==> config.mk <==
export PLATFORM = asap7
export DESIGN_NAME = time_set_ctrl
export DESIGN_NICKNAME = d
export VERILOG_FILES = /design/src/rtl/time_set_ctrl.sv
export SDC_FILE = /design/constraint.sdc
export NUM_CORES = 1
export LEC_CHECK = 0
export BUFFER_PORTS_ARGS = -buffer_cell BUFx4_ASAP7_75t_R
export CORE_MARGIN = 0.75
export CORE_UTILIZATION = 45
export CORNER = TC
export DETAILED_ROUTE_END_ITERATION = 8
export PLACE_DENSITY = 0.72
export SETUP_SLACK_MARGIN = 10.0
export SKIP_LAST_GASP = 1
export SLEW_MARGIN = 30
export SYNTH_ARGS = -nofsm -noshare
export SYNTH_HDL_FRONTEND = slang
export SYNTH_SLANG_ARGS = --single-unit
==> constraint.sdc <==
# times in ps, capacitances in fF
create_clock -name clk_10000Hz -period 340 [get_ports clk_10000Hz]
set_input_delay 51 -clock clk_10000Hz [delete_from_list [all_inputs] [get_ports clk_10000Hz]]
set_output_delay 51 -clock clk_10000Hz [all_outputs]
set_load 2 [all_outputs]
==> src/rtl/time_set_ctrl.sv <==
// 24-hour clock with a field-by-field set mode, driven by short/long press events.
// Long events step RUN -> SET_HOUR -> SET_MIN -> SET_SEC -> RUN; short events edit the blinking field.
module time_set_ctrl #(
    parameter int CLK_HZ     = 10000,
    parameter int BLINK_HALF = 2500
) (
    input  logic       clk_10000Hz,
    input  logic       rst_n,
    input  logic       inc_short,
    input  logic       inc_long,
    output logic [4:0] hour,
    output logic [5:0] minute,
    output logic [5:0] second,
    output logic [1:0] mode,
    output logic       field_on,
    output logic       tick_1hz,
    output logic       day_pulse
);

    localparam int PW = (CLK_HZ > 1) ? $clog2(CLK_HZ) : 1;
    localparam int BW = (BLINK_HALF > 1) ? $clog2(BLINK_HALF) : 1;

    typedef enum logic [1:0] {
        RUN      = 2'd0,
        SET_HOUR = 2'd1,
        SET_MIN  = 2'd2,
        SET_SEC  = 2'd3
    } mode_t;

    mode_t         mode_q;
    logic [4:0]    hour_q;
    logic [5:0]    minute_q;
    logic [5:0]    second_q;
    logic [PW-1:0] presc_q;
    logic [BW-1:0] blink_q;
    logic          field_on_q;
    logic          tick_q;
    logic          day_q;

    logic short_q, short_prev_q, short_ev_q;
    logic long_q, long_prev_q, long_ev_q;
    logic short_ev_d, long_ev_d;

    logic [4:0] hour_inc;
    logic [5:0] minute_inc;
    logic [5:0] second_inc;

    assign short_ev_d = short_q & ~short_prev_q;
    assign long_ev_d  = long_q & ~long_prev_q;

    assign hour_inc   = (hour_q == 5'd23)   ? 5'd0 : hour_q + 5'd1;
    assign minute_inc = (minute_q == 6'd59) ? 6'd0 : minute_q + 6'd1;
    assign second_inc = (second_q == 6'd59) ? 6'd0 : second_q + 6'd1;

    always_ff @(posedge clk_10000Hz or negedge rst_n) begin
        if (!rst_n) begin
            mode_q       <= RUN;
            hour_q       <= '0;
            minute_q     <= '0;
            second_q     <= '0;
            presc_q      <= '0;
            blink_q      <= '0;
            field_on_q   <= 1'b1;
            tick_q       <= 1'b0;
            day_q        <= 1'b0;
            short_q      <= 1'b0;
            short_prev_q <= 1'b0;
            short_ev_q   <= 1'b0;
            long_q       <= 1'b0;
            long_prev_q  <= 1'b0;
            long_ev_q    <= 1'b0;
        end else begin
            short_q      <= inc_short;
            short_prev_q <= short_q;
            short_ev_q   <= short_ev_d;
            long_q       <= inc_long;
            long_prev_q  <= long_q;
            long_ev_q    <= long_ev_d;
            tick_q       <= 1'b0;
            day_q        <= 1'b0;

            // A long event wins over a simultaneous short one: the short is simply dropped.
            if (long_ev_q) begin
                presc_q    <= '0;
                blink_q    <= '0;
                field_on_q <= 1'b1;
                case (mode_q)
                    RUN:      mode_q <= SET_HOUR;
                    SET_HOUR: mode_q <= SET_MIN;
                    SET_MIN:  mode_q <= SET_SEC;
                    SET_SEC:  mode_q <= RUN;
                endcase
            end else if (mode_q == RUN) begin
                field_on_q <= 1'b1;
                blink_q    <= '0;
                if (presc_q == PW'(CLK_HZ - 1)) begin
                    presc_q  <= '0;
                    tick_q   <= 1'b1;
                    second_q <= second_inc;
                    if (second_q == 6'd59) begin
                        minute_q <= minute_inc;
                        if (minute_q == 6'd59) begin
                            hour_q <= hour_inc;
                            if (hour_q == 5'd23)
                                day_q <= 1'b1;
                        end
                    end
                end else begin
                    presc_q <= presc_q + PW'(1);
                end
            end else begin
                presc_q <= '0;
                if (short_ev_q) begin
                    field_on_q <= 1'b1;
                    blink_q    <= '0;
                    case (mode_q)
                        SET_HOUR: hour_q   <= hour_inc;
                        SET_MIN:  minute_q <= minute_inc;
                        default:  second_q <= second_inc;
                    endcase
                end else if (blink_q == BW'(BLINK_HALF - 1)) begin
                    blink_q    <= '0;
                    field_on_q <= ~field_on_q;
                end else begin
                    blink_q <= blink_q + BW'(1);
                end
            end
        end
    end

    assign hour      = hour_q;
    assign minute    = minute_q;
    assign second    = second_q;
    assign mode      = mode_q;
    assign field_on  = field_on_q;
    assign tick_1hz  = tick_q;
    assign day_pulse = day_q;

endmodule

; Yosys cells after proc, flatten, opt, wreduce, memory -nomap -nowiden
; Index checks and enable logic that the tools add are counted.
; Widths: inputs -> output; s select.
[classes]
muxes = 39
n_addsub = 5
n_eq_ne = 12
bitwise_logic = 6
reduce_logical = 9
[op_table]
columns = operator, count
row1 = $mux 6, 11
row2 = $mux 12, 4
row3 = $mux 14, 3
row4 = $mux 5, 7
row5 = $add 14x1->14 const B, 1
row6 = $eq 14x14->1 const B, 1
row7 = $mux 1, 13
row8 = $add 12x1->12 const B, 1
row9 = $add 6x1->6 const B, 2
row10 = $eq 12x12->1 const B, 1
row11 = $eq 6x6->1 const B, 2
row12 = $pmux 2 s4, 1
row13 = $reduce_and 6->1, 1
row14 = $reduce_bool 2->1, 3
row15 = $add 5x1->5 const B, 1
row16 = $eq 5x5->1 const B, 1
row17 = $reduce_and 5->1, 1
row18 = $eq 2x2->1 const B, 2
row19 = $ne 2x1->1 const B, 2
row20 = $ne 2x2->1 const B, 2
row21 = $not 1->1, 4
row22 = $reduce_and 4->1, 1
row23 = $reduce_bool 4->1, 1
row24 = $and 1x1->1, 2
row25 = other kinds (3), 3
[totals]
elab_cells = 86
ff_bits = 54

; Depth between registers and ports, before layout
; Gate-level depths: netlist of run 1.
[depth]
ltp_word = 7
ltp_mapped = 7
ltp_nobuf = 5

; Least setup slack after synthesis of run 1
; Ideal clock, no wire load.
[synth_timing]
path_kind = reg-to-reg
startpoint = register presc_q[0]
endpoint = register presc_q[13]
required_time_ps = 321.2
setup_ps = 18.8
path_stages_with_launch = 6
slack_ps = 32.3
arrival_ps = 289.0
path_cell_list = DFFASRHQNx1 > OR5x1 > OR4x1 > OR4x1 > XOR2x2 > AND2x2
[synth_between]
elab_chain_len = 4
word_cells_on_any_way = 5
[synth_rtl]
columns = item, line_no
row1 = from (decl), 34  ; logic [PW-1:0] presc_q;
row2 = from (signal assigned), 109  ; presc_q <= presc_q + PW'(1);
row3 = $add 14x1->14 / $eq 14x14->1 (equally long branches), "109, 96"
row4 = $mux 14 (*), 96  ; if (presc_q == PW'(CLK_HZ - 1)) begin
row5 = $mux 14 (*), 93  ; end else if (mode_q == RUN) begin
row6 = $mux 14 (*), 83  ; if (long_ev_q) begin
; Mark *: on every way between the ends. The rest lies on a longest branch, timed or not.
; A chain may end at the register's enable or synchronous reset.

; Worst setup path in the final report of run 1
[layout_timing]
startpoint = register presc_q[2]
endpoint = register minute_q[0] (netlist: minute[0])
[layout_between]
elab_chain_len = 3
[layout_rtl]
columns = item, line_no
row1 = $eq 14x14->1, 96
row2 = $ne 2x1->1 (no line), n/a
row3 = $reduce_and 5->1 (no line), n/a
row4 = to (signal assigned), 101  ; minute_q <= minute_inc;
row5 = to (signal assigned), 118  ; SET_MIN: minute_q <= minute_inc;
row6 = to (decl), 32  ; logic [5:0] minute_q;
; Every way passes these cells.

==> results.py, run 1 <==
metrics = {
    "timing": {
        "timing.slew.headroom_pct": 59.9,
        "fmax_mhz": 3130,
        "final_max_slew_viol_count": 0,
        "min_period_over_period_pct": 94.1,
        "finalSetupViolCount": 0,
        "clock_skew_ps": 6.84,
        "setup_tns_ps": 0,
        "worst_pin_slew_ps": 128,
        "hold_slack_ps": 5.08,
        "post-route-min-period_ps": 320,
        "hold_viol_final": 0,
        "rsz0062_at_grt": "false",
    },
    "hold_path": {
        "hold_path_startpoint": "inc_long",
        "hp-class": "in -> reg",
    },
    "setup_path": {
        "crit_path_start_kind": "flip-flop",
        "critical_path.slowest_cell": "DFFASRHQNx1",
        "crit_chain": "OR4x2, OR3x2, OR4x1, NAND2x1, XNOR2x2",
        "critPathArrivalTime_ps": 367,
        "critPathMaxFanout": 8,
        "worstSetupEndpointType": "flip-flop",
        "path_buf_inv": 0,
        "worstSetupPathType": "reg -> reg",
        "crit_path_start": "presc_q[2]",
        "timing.rr.start": "presc_q[2]",
        "critPathTopFamily": "simple AND/OR/NAND/NOR gates",
        "cp.required_ps": 387,
        "max_stage_delay_ps": 80,
    },
    "synthesis": {
        "syn_avg_cell_area_um2": 0.152,
        "synth_area_um2": 40.9,
        "yosys.area.top_type": "DFFASRHQNx1",
        "synth.area.top_cells": "DFFASRHQNx1 (50%), NAND2x1 (5.3%), AND3x1 (4.7%), OR3x1 (4.1%), OR4x1 (3.5%)",
        "yosys.area.top_type_share_pct": 50.1,
        "syn_inst": 269,
        "yosys_warnings": 1,
        "synthArstFlopShare_pct": 100,
        "ys_seq_elements": 54,
        "ys.flop_type": "DFFASRHQNx1",
        "ys_seq_area_share_pct": 50.1,
        "ys_types": 32,
    },
    "route": {
        "initialDrtViolationCount": 104,
        "routedWlPerCell_um": 1.47,
        "vias": 2617,
        "drt_wl_total_um": 635,
        "dr_wl_m3_um": 327,
        "dr.pass1.iters": 3,
        "drtAntennaViolNets": 0,
        "vias_per_cell": 6.07,
        "drc": 0,
        "drt-m2-wl_um": 257,
        "wl_m4_um": 37,
    },
    "clocking": {
        "clk_pin_slew_ps": 53,
        "cts_resized": 0,
        "clock_latency_ps": 61,
        "cts_max_path_buffers": 2,
        "cts_inserted_buffers": 5,
        "cts_tree": "done",
        "cts_root_buffer": "BUFx2",
        "cts.sinks": 54,
        "h-tree-depth": 2,
    },
    "final_layout": {
        "fin_nets": 364,
        "fill_cells": 482,
        "final_layout_size_suffix_gt1_share_pct": 28.0,
        "antenna_cells": 0,
        "register_area_um2": 20.5,
        "final_cell_area_um2": 49.1,
        "multi_input_area_um2": 18.4,
        "area_growth_pct": 20.0,
    },
    "power_and_ir_drop": {
        "powerDensity_nw_per_um2": 10900,
        "ir_worst_vdd_v": 0.00353,
        "power_leakage_nw": 33.8,
    },
    "place": {
        "placed_area_um2": 48.0,
        "hpwl_um": 474,
        "place_congestion": 0.526,
        "numPortBuffers": 25,
    },
    "status": {
        "status": "complete, no violations",
    },
    "global_routing": {
        "grt_pass1_vias": 2494,
        "grt-ovfl-total": 0,
        "grt_max_degree": 55,
        "grt_usage_pct": 6.80,
        "grt_pass1_wl_um": 1110,
    },
    "floorplan": {
        "coreArea_um2": 89.8,
        "die_w_um": 11.0,
        "die-area_um2": 122,
        "fp-row-count": 35,
        "io_pins": 26,
        "die_height_um": 11.0,
        "initial_utilization_pct": 45.5,
    },
    "job": {
        "maxCapViolCount": 0,
    },
}
[sequential cells by signal (all words and copies together), names as in the netlist]
register / flops
short_prev_q: 1
short_ev_q: 1
blink_q: 12
short_q: 1
presc_q: 14
field_on: 1
long_prev_q: 1
day_pulse: 1
hour: 5
minute: 6
tick_1hz: 1
long_ev_q: 1
long_q: 1
second: 6
mode: 2
[stage by stage]
stage               setup slack, ps  std cells  total power [mW]  util, %
finish                         20.0        431             0.533     54.6
global route                   10.6        431             0.555     54.6
CTS                            17.7        429             0.537     54.4
detailed placement             25.4        419             0.446     53.4
global placement               29.7        419             0.444     53.4
floorplan                      32.3        322             0.377        -
[cell usage after synthesis, drive strengths merged (4+ instances only)]
| master | n |
|---|---|
| OA31 | 4 |
| OAI21 | 5 |
| XOR2 | 6 |
| AND3 | 22 |
| NOR2 | 11 |
| OR5 | 5 |
| OR3 | 20 |
| AOI21 | 5 |
| AO21 | 8 |
| DFFASRHQN | 54 |
| OR4 | 15 |
| NAND2 | 25 |
| INV | 31 |
| AND2 | 12 |
| OR2 | 16 |
| BUF | 7 |
| XNOR2 | 8 |
[power by group]
group | internal [mW] | leakage, nW | total, mW | switching [mW]
clock | 0.0310 | 0.878 | 0.0933 | 0.0623
combinational | 0.120 | 24.6 | 0.242 | 0.122
sequential | 0.171 | 8.33 | 0.197 | 0.0260
[cell usage in the layout (no fill, tap or decap), types with 10 or more instances in the layout]
cell type,instances
OR3x1,19
OR2x2,16
AND2x2,12
DFFASRHQNx1,54
NOR2x1,11
OR4x1,14
BUFx4,25
INVx1,31
AND3x1,22
NAND2x1,25
TIEHIx1,54
BUFx3,10
[final timing paths]
check                                    to  slack [ps]  cells past startpoint
min in group asynchronous            long_q           8                      1
worst min register to register  long_prev_q          45                      1
worst max register to register    minute[0]          20                      5
max in group asynchronous          field_on         267                      1
worst min-delay path                 long_q           5                      2
worst max-delay path              minute[0]          20                      5
[kinds of logic (layout without fill, tap and decap cells)]
| logic type | count (synthesis) | in the layout | synth area share, % |
|---|---|---|---|
| xor+xnor | 14 | 14 | 5.53 |
| flops | 54 | 54 | 50.1 |
| buf+inv | 38 | 77 | 4.78 |
| other cells | 1 | 54 | 0.107 |
| simple gates | 129 | 129 | 28.8 |
| compound gates | 33 | 33 | 10.7 |
[per-layer routing]
metal | track usage, % | vias to the layer above | share of wire [%]
M7 | 0 | - | 0
M6 | 0 | 0 | 0
M4 | 1.74 | 14 | 5.8
M1 | - | 1030 | -
M5 | 1.67 | 0 | 2.0
M3 | 13.9 | 85 | 51
M2 | 15.9 | 1488 | 40
[repair_timing]
action	4_1_cts	5_1_grt
setup endpoints to repair	0	3
setup buffers	0	1
hold buffers	2	1
hold endpoints to repair	2	1
[final cells by class]
cell class / count / share of cell area [%]
sequential: 54 / 41.7
multi-input combinational: 176 / 37.6
timing repair buffer: 38 / 7.43
tie: 54 / 4.81
tap: 70 / 4.16
inverter: 31 / 2.76
clock buffer: 6 / 1.16
clock inverter: 2 / 0.386
Power figures use the tool's default switching activity.
==> run 2: changes to the inputs <==
CORE_UTILIZATION = 35   (was 45)
PLACE_DENSITY = 0.6   (was 0.72)
clock period = 360 ps   (was 340 ps; I/O delays follow)
==> run 2 against run 1 <==
Effect of this change:
- clock power increased by 4.9%
- setup slack gained 15 ps
- sequential share of layout area increased by 0.20 points
==> results.py, run 2 (synthesized netlist as in run 1, its figures left out) <==
metrics = {
    "clocking": {
        "cts.sinks": 54,
        "cts_inserted_buffers": 5,
        "cts_max_path_buffers": 2,
        "clock_latency_ps": 60,
        "cts_tree": "done",
        "cts_root_buffer": "BUFx4",
        "clk_pin_slew_ps": 32,
        "h-tree-depth": 2,
    },
    "setup_path": {
        "critPathArrivalTime_ps": 371,
        "worstSetupEndpointType": "flip-flop",
        "cp.required_ps": 405,
        "crit_path_start": "presc_q[0]",
        "crit_path_start_kind": "flip-flop",
        "crit_chain": "OR4x2, OR3x2, OR4x1, NAND2x1, XNOR2x2",
        "timing.rr.start": "presc_q[0]",
        "critical_path.slowest_cell": "DFFASRHQNx1",
        "max_stage_delay_ps": 83,
        "critPathMaxFanout": 8,
        "worstSetupPathType": "reg -> reg",
    },
    "final_layout": {
        "largest_register_ff_count": 14,
        "area_growth_pct": 19.4,
        "fill_cells": 583,
        "largest-register": "presc_q",
        "fin_nets": 357,
        "final_layout_size_suffix_gt1_share_pct": 26.6,
        "mostFrequentLayoutCells": "DFFASRHQNx1 (54), TIEHIx1 (54), INVx1 (31)",
        "fin_util_pct": 42.9,
        "antenna_cells": 0,
        "reg.largest.list": "presc_q: 14 flops, blink_q: 12 flops",
    },
    "timing": {
        "min_period_over_period_pct": 90.4,
        "clock_skew_ps": 4.55,
        "fmax_mhz": 3070,
        "worst_pin_slew_ps": 133,
        "rsz0062_at_grt": "false",
        "hold_viol_final": 0,
        "hold_slack_ps": 13.1,
        "finalSetupViolCount": 0,
        "final_max_slew_viol_count": 0,
        "setup_tns_ps": 0,
        "post-route-min-period_ps": 325,
        "timing.slew.headroom_pct": 58.5,
    },
    "route": {
        "routedWlPerCell_um": 1.53,
        "dr.pass1.iters": 2,
        "vias_per_cell": 5.96,
        "initialDrtViolationCount": 45,
        "drt_wl_total_um": 662,
        "drc": 0,
        "vias": 2573,
        "drtAntennaViolNets": 0,
    },
    "hold_path": {
        "hold_path_startpoint": "inc_long",
        "hp-class": "in -> reg",
    },
    "global_routing": {
        "grt_usage_pct": 5.70,
        "grt-ovfl-total": 0,
        "grt_max_degree": 55,
        "grt_pass1_wl_um": 1120,
        "grt_pass1_vias": 2441,
    },
    "floorplan": {
        "io_pins": 26,
        "die_w_um": 12.3,
        "fp-row-count": 39,
        "die_height_um": 12.3,
        "coreArea_um2": 114,
        "die-area_um2": 152,
        "initial_utilization_pct": 36.0,
    },
    "power_and_ir_drop": {
        "powerDensity_nw_per_um2": 10400,
        "total_power_mw": 0.506,
        "ir_worst_vdd_v": 0.00397,
        "power_leakage_nw": 32.9,
    },
    "job": {
        "maxCapViolCount": 0,
    },
    "status": {
        "status": "complete, no violations",
    },
    "place": {
        "hpwl_um": 479,
        "place_congestion": 0.521,
        "numPortBuffers": 25,
    },
}
[run 2: changes by cell type in the layout (fill, tap and decap cells not counted)]
cell    delta
BUFx10     -1
BUFx2      -6
BUFx3      -6
BUFx4      +5
BUFx8      +1
INVx5      -1
INVx6      +1
[run 2: final cells by class]
type | instances | area [um^2] | share of cell area, %
Clock inverter | 2 | 0.204 | 0.418
Inverter | 31 | 1.36 | 2.78
Clock buffer | 6 | 0.685 | 1.40
Sequential cell | 54 | 20.5 | 41.9
Timing Repair Buffer | 31 | 3.05 | 6.24
Multi-Input combinational cell | 176 | 18.4 | 37.7
Tie cell | 54 | 2.36 | 4.84
Tap cell | 78 | 2.27 | 4.66
[run 2: timing repair]
action,CTS,global route
setup buffers,0,0
hold buffers,2,0
gates resized for setup,0,0
hold endpoints to repair,2,0
[run 2: critical path, delay by kind of cell (launching register included)]
family                    cells  cell delay, ps
DFF                           1              83
xor gates and xnor gates      1              29
and+or+nand+nor               4             198
[run 2: stage by stage]
stage	instances	instance area [um^2]	worst slack, ps
finish	432	48.8	34.6
global route	432	48.8	25.3
CTS	432	48.8	34.3
detailed placement	422	47.8	37.4
global placement	422	47.8	41.3
floorplan	322	43.2	52.3
[run 2: worst paths after layout]
kind	to	slack, ps	cells after the start
setup reg to reg	minute[0]	35	5
hold reg to reg	short_prev_q	48	1
min in group asynchronous	presc_q[12]	14	1
hold / removal	long_q	13	2
max in group asynchronous	field_on	280	1
setup / recovery	minute[0]	35	5
[run 2: per-layer routing]
| metal | up-vias | routed length (um) | GRT usage, % |
|---|---|---|---|
| M1 | 1017 | - | - |
| M2 | 1451 | 280 | 13.3 |
| M3 | 90 | 325 | 11.1 |
| M4 | 15 | 41 | 1.70 |
| M5 | 0 | 15 | 1.79 |
| M6 | 0 | 0 | 0 |
| M7 | - | 0 | 0 |
[run 2: power breakdown]
part	internal, mW	switching, mW
Combinational	0.107	0.108
Sequential	0.163	0.0303
Clock	0.0381	0.0598
==> run 3: changes to the inputs <==
ABC_AREA = 1   (was not set)
==> run 3 against run 2 <==
Effect of this change:
- global-route usage fell by 0.069 points
- synthesized area up 15%
- first-iteration DRC count is 40% higher
- sequential power hardly changed
- wire length up 9.4%
- core utilization fell by 0.91 points
==> results.py, run 3 <==
metrics = {
    "synthesis": {
        "syn_avg_cell_area_um2": 0.141,
        "yosys.area.top_type_share_pct": 43.4,
        "yosys.area.top_type": "DFFASRHQNx1",
        "synth.most_common_cell": "DFFASRHQNx1",
        "ys_seq_area_share_pct": 43.4,
        "yosys_warnings": 1,
        "ys_seq_elements": 54,
        "synth_fa_ha_area_share_pct": 0,
        "ys_types": 32,
        "synthArstFlopShare_pct": 100,
        "ys.flop_type": "DFFASRHQNx1",
        "synth_xor_area_share_pct": 4.82,
        "ys_top_cells_by_count": "DFFASRHQNx1 (54), NAND2x1 (46), INVx1 (43), NOR2x1 (31), OAI21x1 (20)",
        "syn_inst": 334,
        "synth_compound_area_share_pct": 12.4,
        "synth_area_um2": 47.2,
        "synth.area.top_cells": "DFFASRHQNx1 (43%), NAND2x1 (8.5%), NOR2x1 (5.8%), OAI21x1 (4.9%), INVx1 (4.0%)",
        "synth_comb_area_leader": "simple AND/OR/NAND/NOR gates",
        "synth-simple-area-share_pct": 32.3,
    },
    "setup_path": {
        "critPathMaxFanout": 12,
        "worstSetupPathType": "reg -> reg",
        "max_stage_delay_ps": 84,
        "r2r_setup_slack_ps": 70,
        "cp.required_ps": 407,
        "worstSetupEndpointType": "flip-flop",
        "crit_path_start_kind": "flip-flop",
        "critPathArrivalTime_ps": 337,
        "crit_chain": "NAND2x1, NOR2x1, NAND2x2, NOR2x2, NOR2x2, INVx1, NOR2x1, OA21x2",
        "critical_path.slowest_cell": "DFFASRHQNx1",
    },
    "final_layout": {
        "multi_input_area_um2": 23.4,
        "mostFrequentLayoutCells": "DFFASRHQNx1 (54), TIEHIx1 (54), NAND2x1 (46)",
        "register_area_um2": 20.5,
        "fill_cells": 682,
        "reg.largest.list": "presc_q: 14 flops, blink_q: 12 flops",
        "final_layout_size_suffix_gt1_share_pct": 25.2,
        "fin_nets": 420,
        "largest-register": "presc_q",
        "largest_register_ff_count": 14,
        "antenna_cells": 0,
        "area_growth_pct": 16.8,
        "fin_util_pct": 42.0,
    },
    "power_and_ir_drop": {
        "ir_worst_vdd_v": 0.00244,
        "powerDensity_nw_per_um2": 9730,
        "power_leakage_nw": 37.8,
    },
    "timing": {
        "timing.slew.headroom_pct": 55.0,
        "hold_slack_ps": 9.61,
        "min_period_over_period_pct": 80.5,
        "final.setup.worst_slack_ps": 70.2,
        "worst_pin_slew_ps": 144,
        "clock_skew_ps": 4.63,
        "hold_viol_final": 0,
        "post-route-min-period_ps": 290,
        "setup_tns_ps": 0,
        "fmax_mhz": 3450,
        "rsz0062_at_grt": "false",
        "final_max_slew_viol_count": 0,
        "finalSetupViolCount": 0,
    },
    "global_routing": {
        "grt_max_degree": 55,
        "grt-ovfl-total": 0,
        "grt_pass1_vias": 2823,
        "grt_usage_pct": 5.63,
        "grt_pass1_wl_um": 1240,
    },
    "hold_path": {
        "hp-class": "in -> async",
    },
    "clocking": {
        "clk_pin_slew_ps": 31,
        "cts_root_buffer": "BUFx4",
        "cts.sinks": 54,
        "cts_inserted_buffers": 5,
        "clock_latency_ps": 60,
        "cts_max_path_buffers": 2,
        "h-tree-depth": 2,
        "cts_setup_buffers": 0,
        "cts_resized": 0,
        "cts_tree": "done",
    },
    "floorplan": {
        "coreArea_um2": 131,
        "die_height_um": 13.1,
        "initial_utilization_pct": 36.0,
        "die-area_um2": 172,
        "io_pins": 26,
        "die_w_um": 13.1,
        "fp-row-count": 42,
    },
    "route": {
        "drt-m2-wl_um": 291,
        "dr.pass1.iters": 3,
        "vias_per_cell": 5.78,
        "drc": 0,
        "drt_wl_total_um": 724,
        "routedWlPerCell_um": 1.45,
        "drtAntennaViolNets": 0,
        "wl_m4_um": 46,
        "dr_wl_m3_um": 371,
        "initialDrtViolationCount": 63,
        "vias": 2896,
    },
    "place": {
        "hpwl_um": 550,
        "place_congestion": 0.556,
        "pre_cts_slack_ps": 72.7,
        "numPortBuffers": 25,
    },
    "job": {
        "maxCapViolCount": 0,
    },
    "status": {
        "status": "complete, no violations",
    },
}
==> run 3: cell types whose count changed after synthesis, moves of 6 or more <==
cell	delta
NAND2x1	+21
NOR2x1	+20
OAI21x1	+15
OR3x1	-15
OR2x2	-14
INVx1	+12
NOR2x2	+12
AND3x1	-9
INVx2	+9
OR4x1	-9
AO21x1	+6
==> run 3: final timing paths <==
check                           start          end  depth (start not counted)
max in group asynchronous       rst_n     field_on                          1
hold reg to reg                long_q  long_prev_q                          1
hold / removal                  rst_n    minute[2]                          1
setup reg to reg           presc_q[5]   presc_q[8]                          8
min in group clk_10000Hz     inc_long       long_q                          2
setup / recovery           presc_q[5]   presc_q[8]                          8
==> run 3: per-layer routing <==
metal | global-route usage [%] | part of all wire (%) | vias up
M7 | 0 | 0 | -
M6 | 0 | 0 | 0
M5 | 1.51 | 1.9 | 0
M4 | 1.72 | 6.4 | 17
M3 | 11.7 | 51 | 101
M2 | 12.5 | 40 | 1628
M1 | - | - | 1150
==> run 3: cells by family after synthesis <==
family                 count (synthesis)
XOR/XNOR                              14
AND/OR/NAND/NOR                      151
flip-flops                            54
AO/OA/AOI/OAI                         53
other                                  1
buffers and inverters                 61
==> run 3: cell type report <==
type                       instances  area share, %
inverter                          56           4.92
clock inverter                     3          0.900
sequential                        54           37.2
tap                               84           4.45
clock buffer                       5          0.927
multi-input combinational        218           42.4
timing repair buffer              27           4.90
tie                               54           4.29
==> run 3: power by group <==
part           internal [mW]  switching, mW
clock                 0.0305         0.0609
combinational          0.107          0.148
sequential             0.156         0.0338
total                  0.293          0.243
==> run 3: repair_timing <==
item                                   CTS  global route
endpoints found under the hold margin    2             0
hold buffers                             2             0
setup endpoints to repair                0             0
==> run 3: worst max-delay path: cells and delay by family (launching register included) <==
kind / cells / cell delay [ps]
AND/OR/NAND/NOR: 6 / 139
buffers and inverters: 1 / 29
flip-flops: 1 / 84
AO/OA/AOI/OAI: 1 / 22
==> run 3: per-stage QoR <==
stage,std cells,cell area (um^2),power [mW]
final,501,55.1,0.536
after global routing,501,55.1,0.562
after CTS,501,55.1,0.543
after detailed placement,491,53.9,0.451
after global placement,491,53.9,0.447
after floorplan,387,49.5,0.400
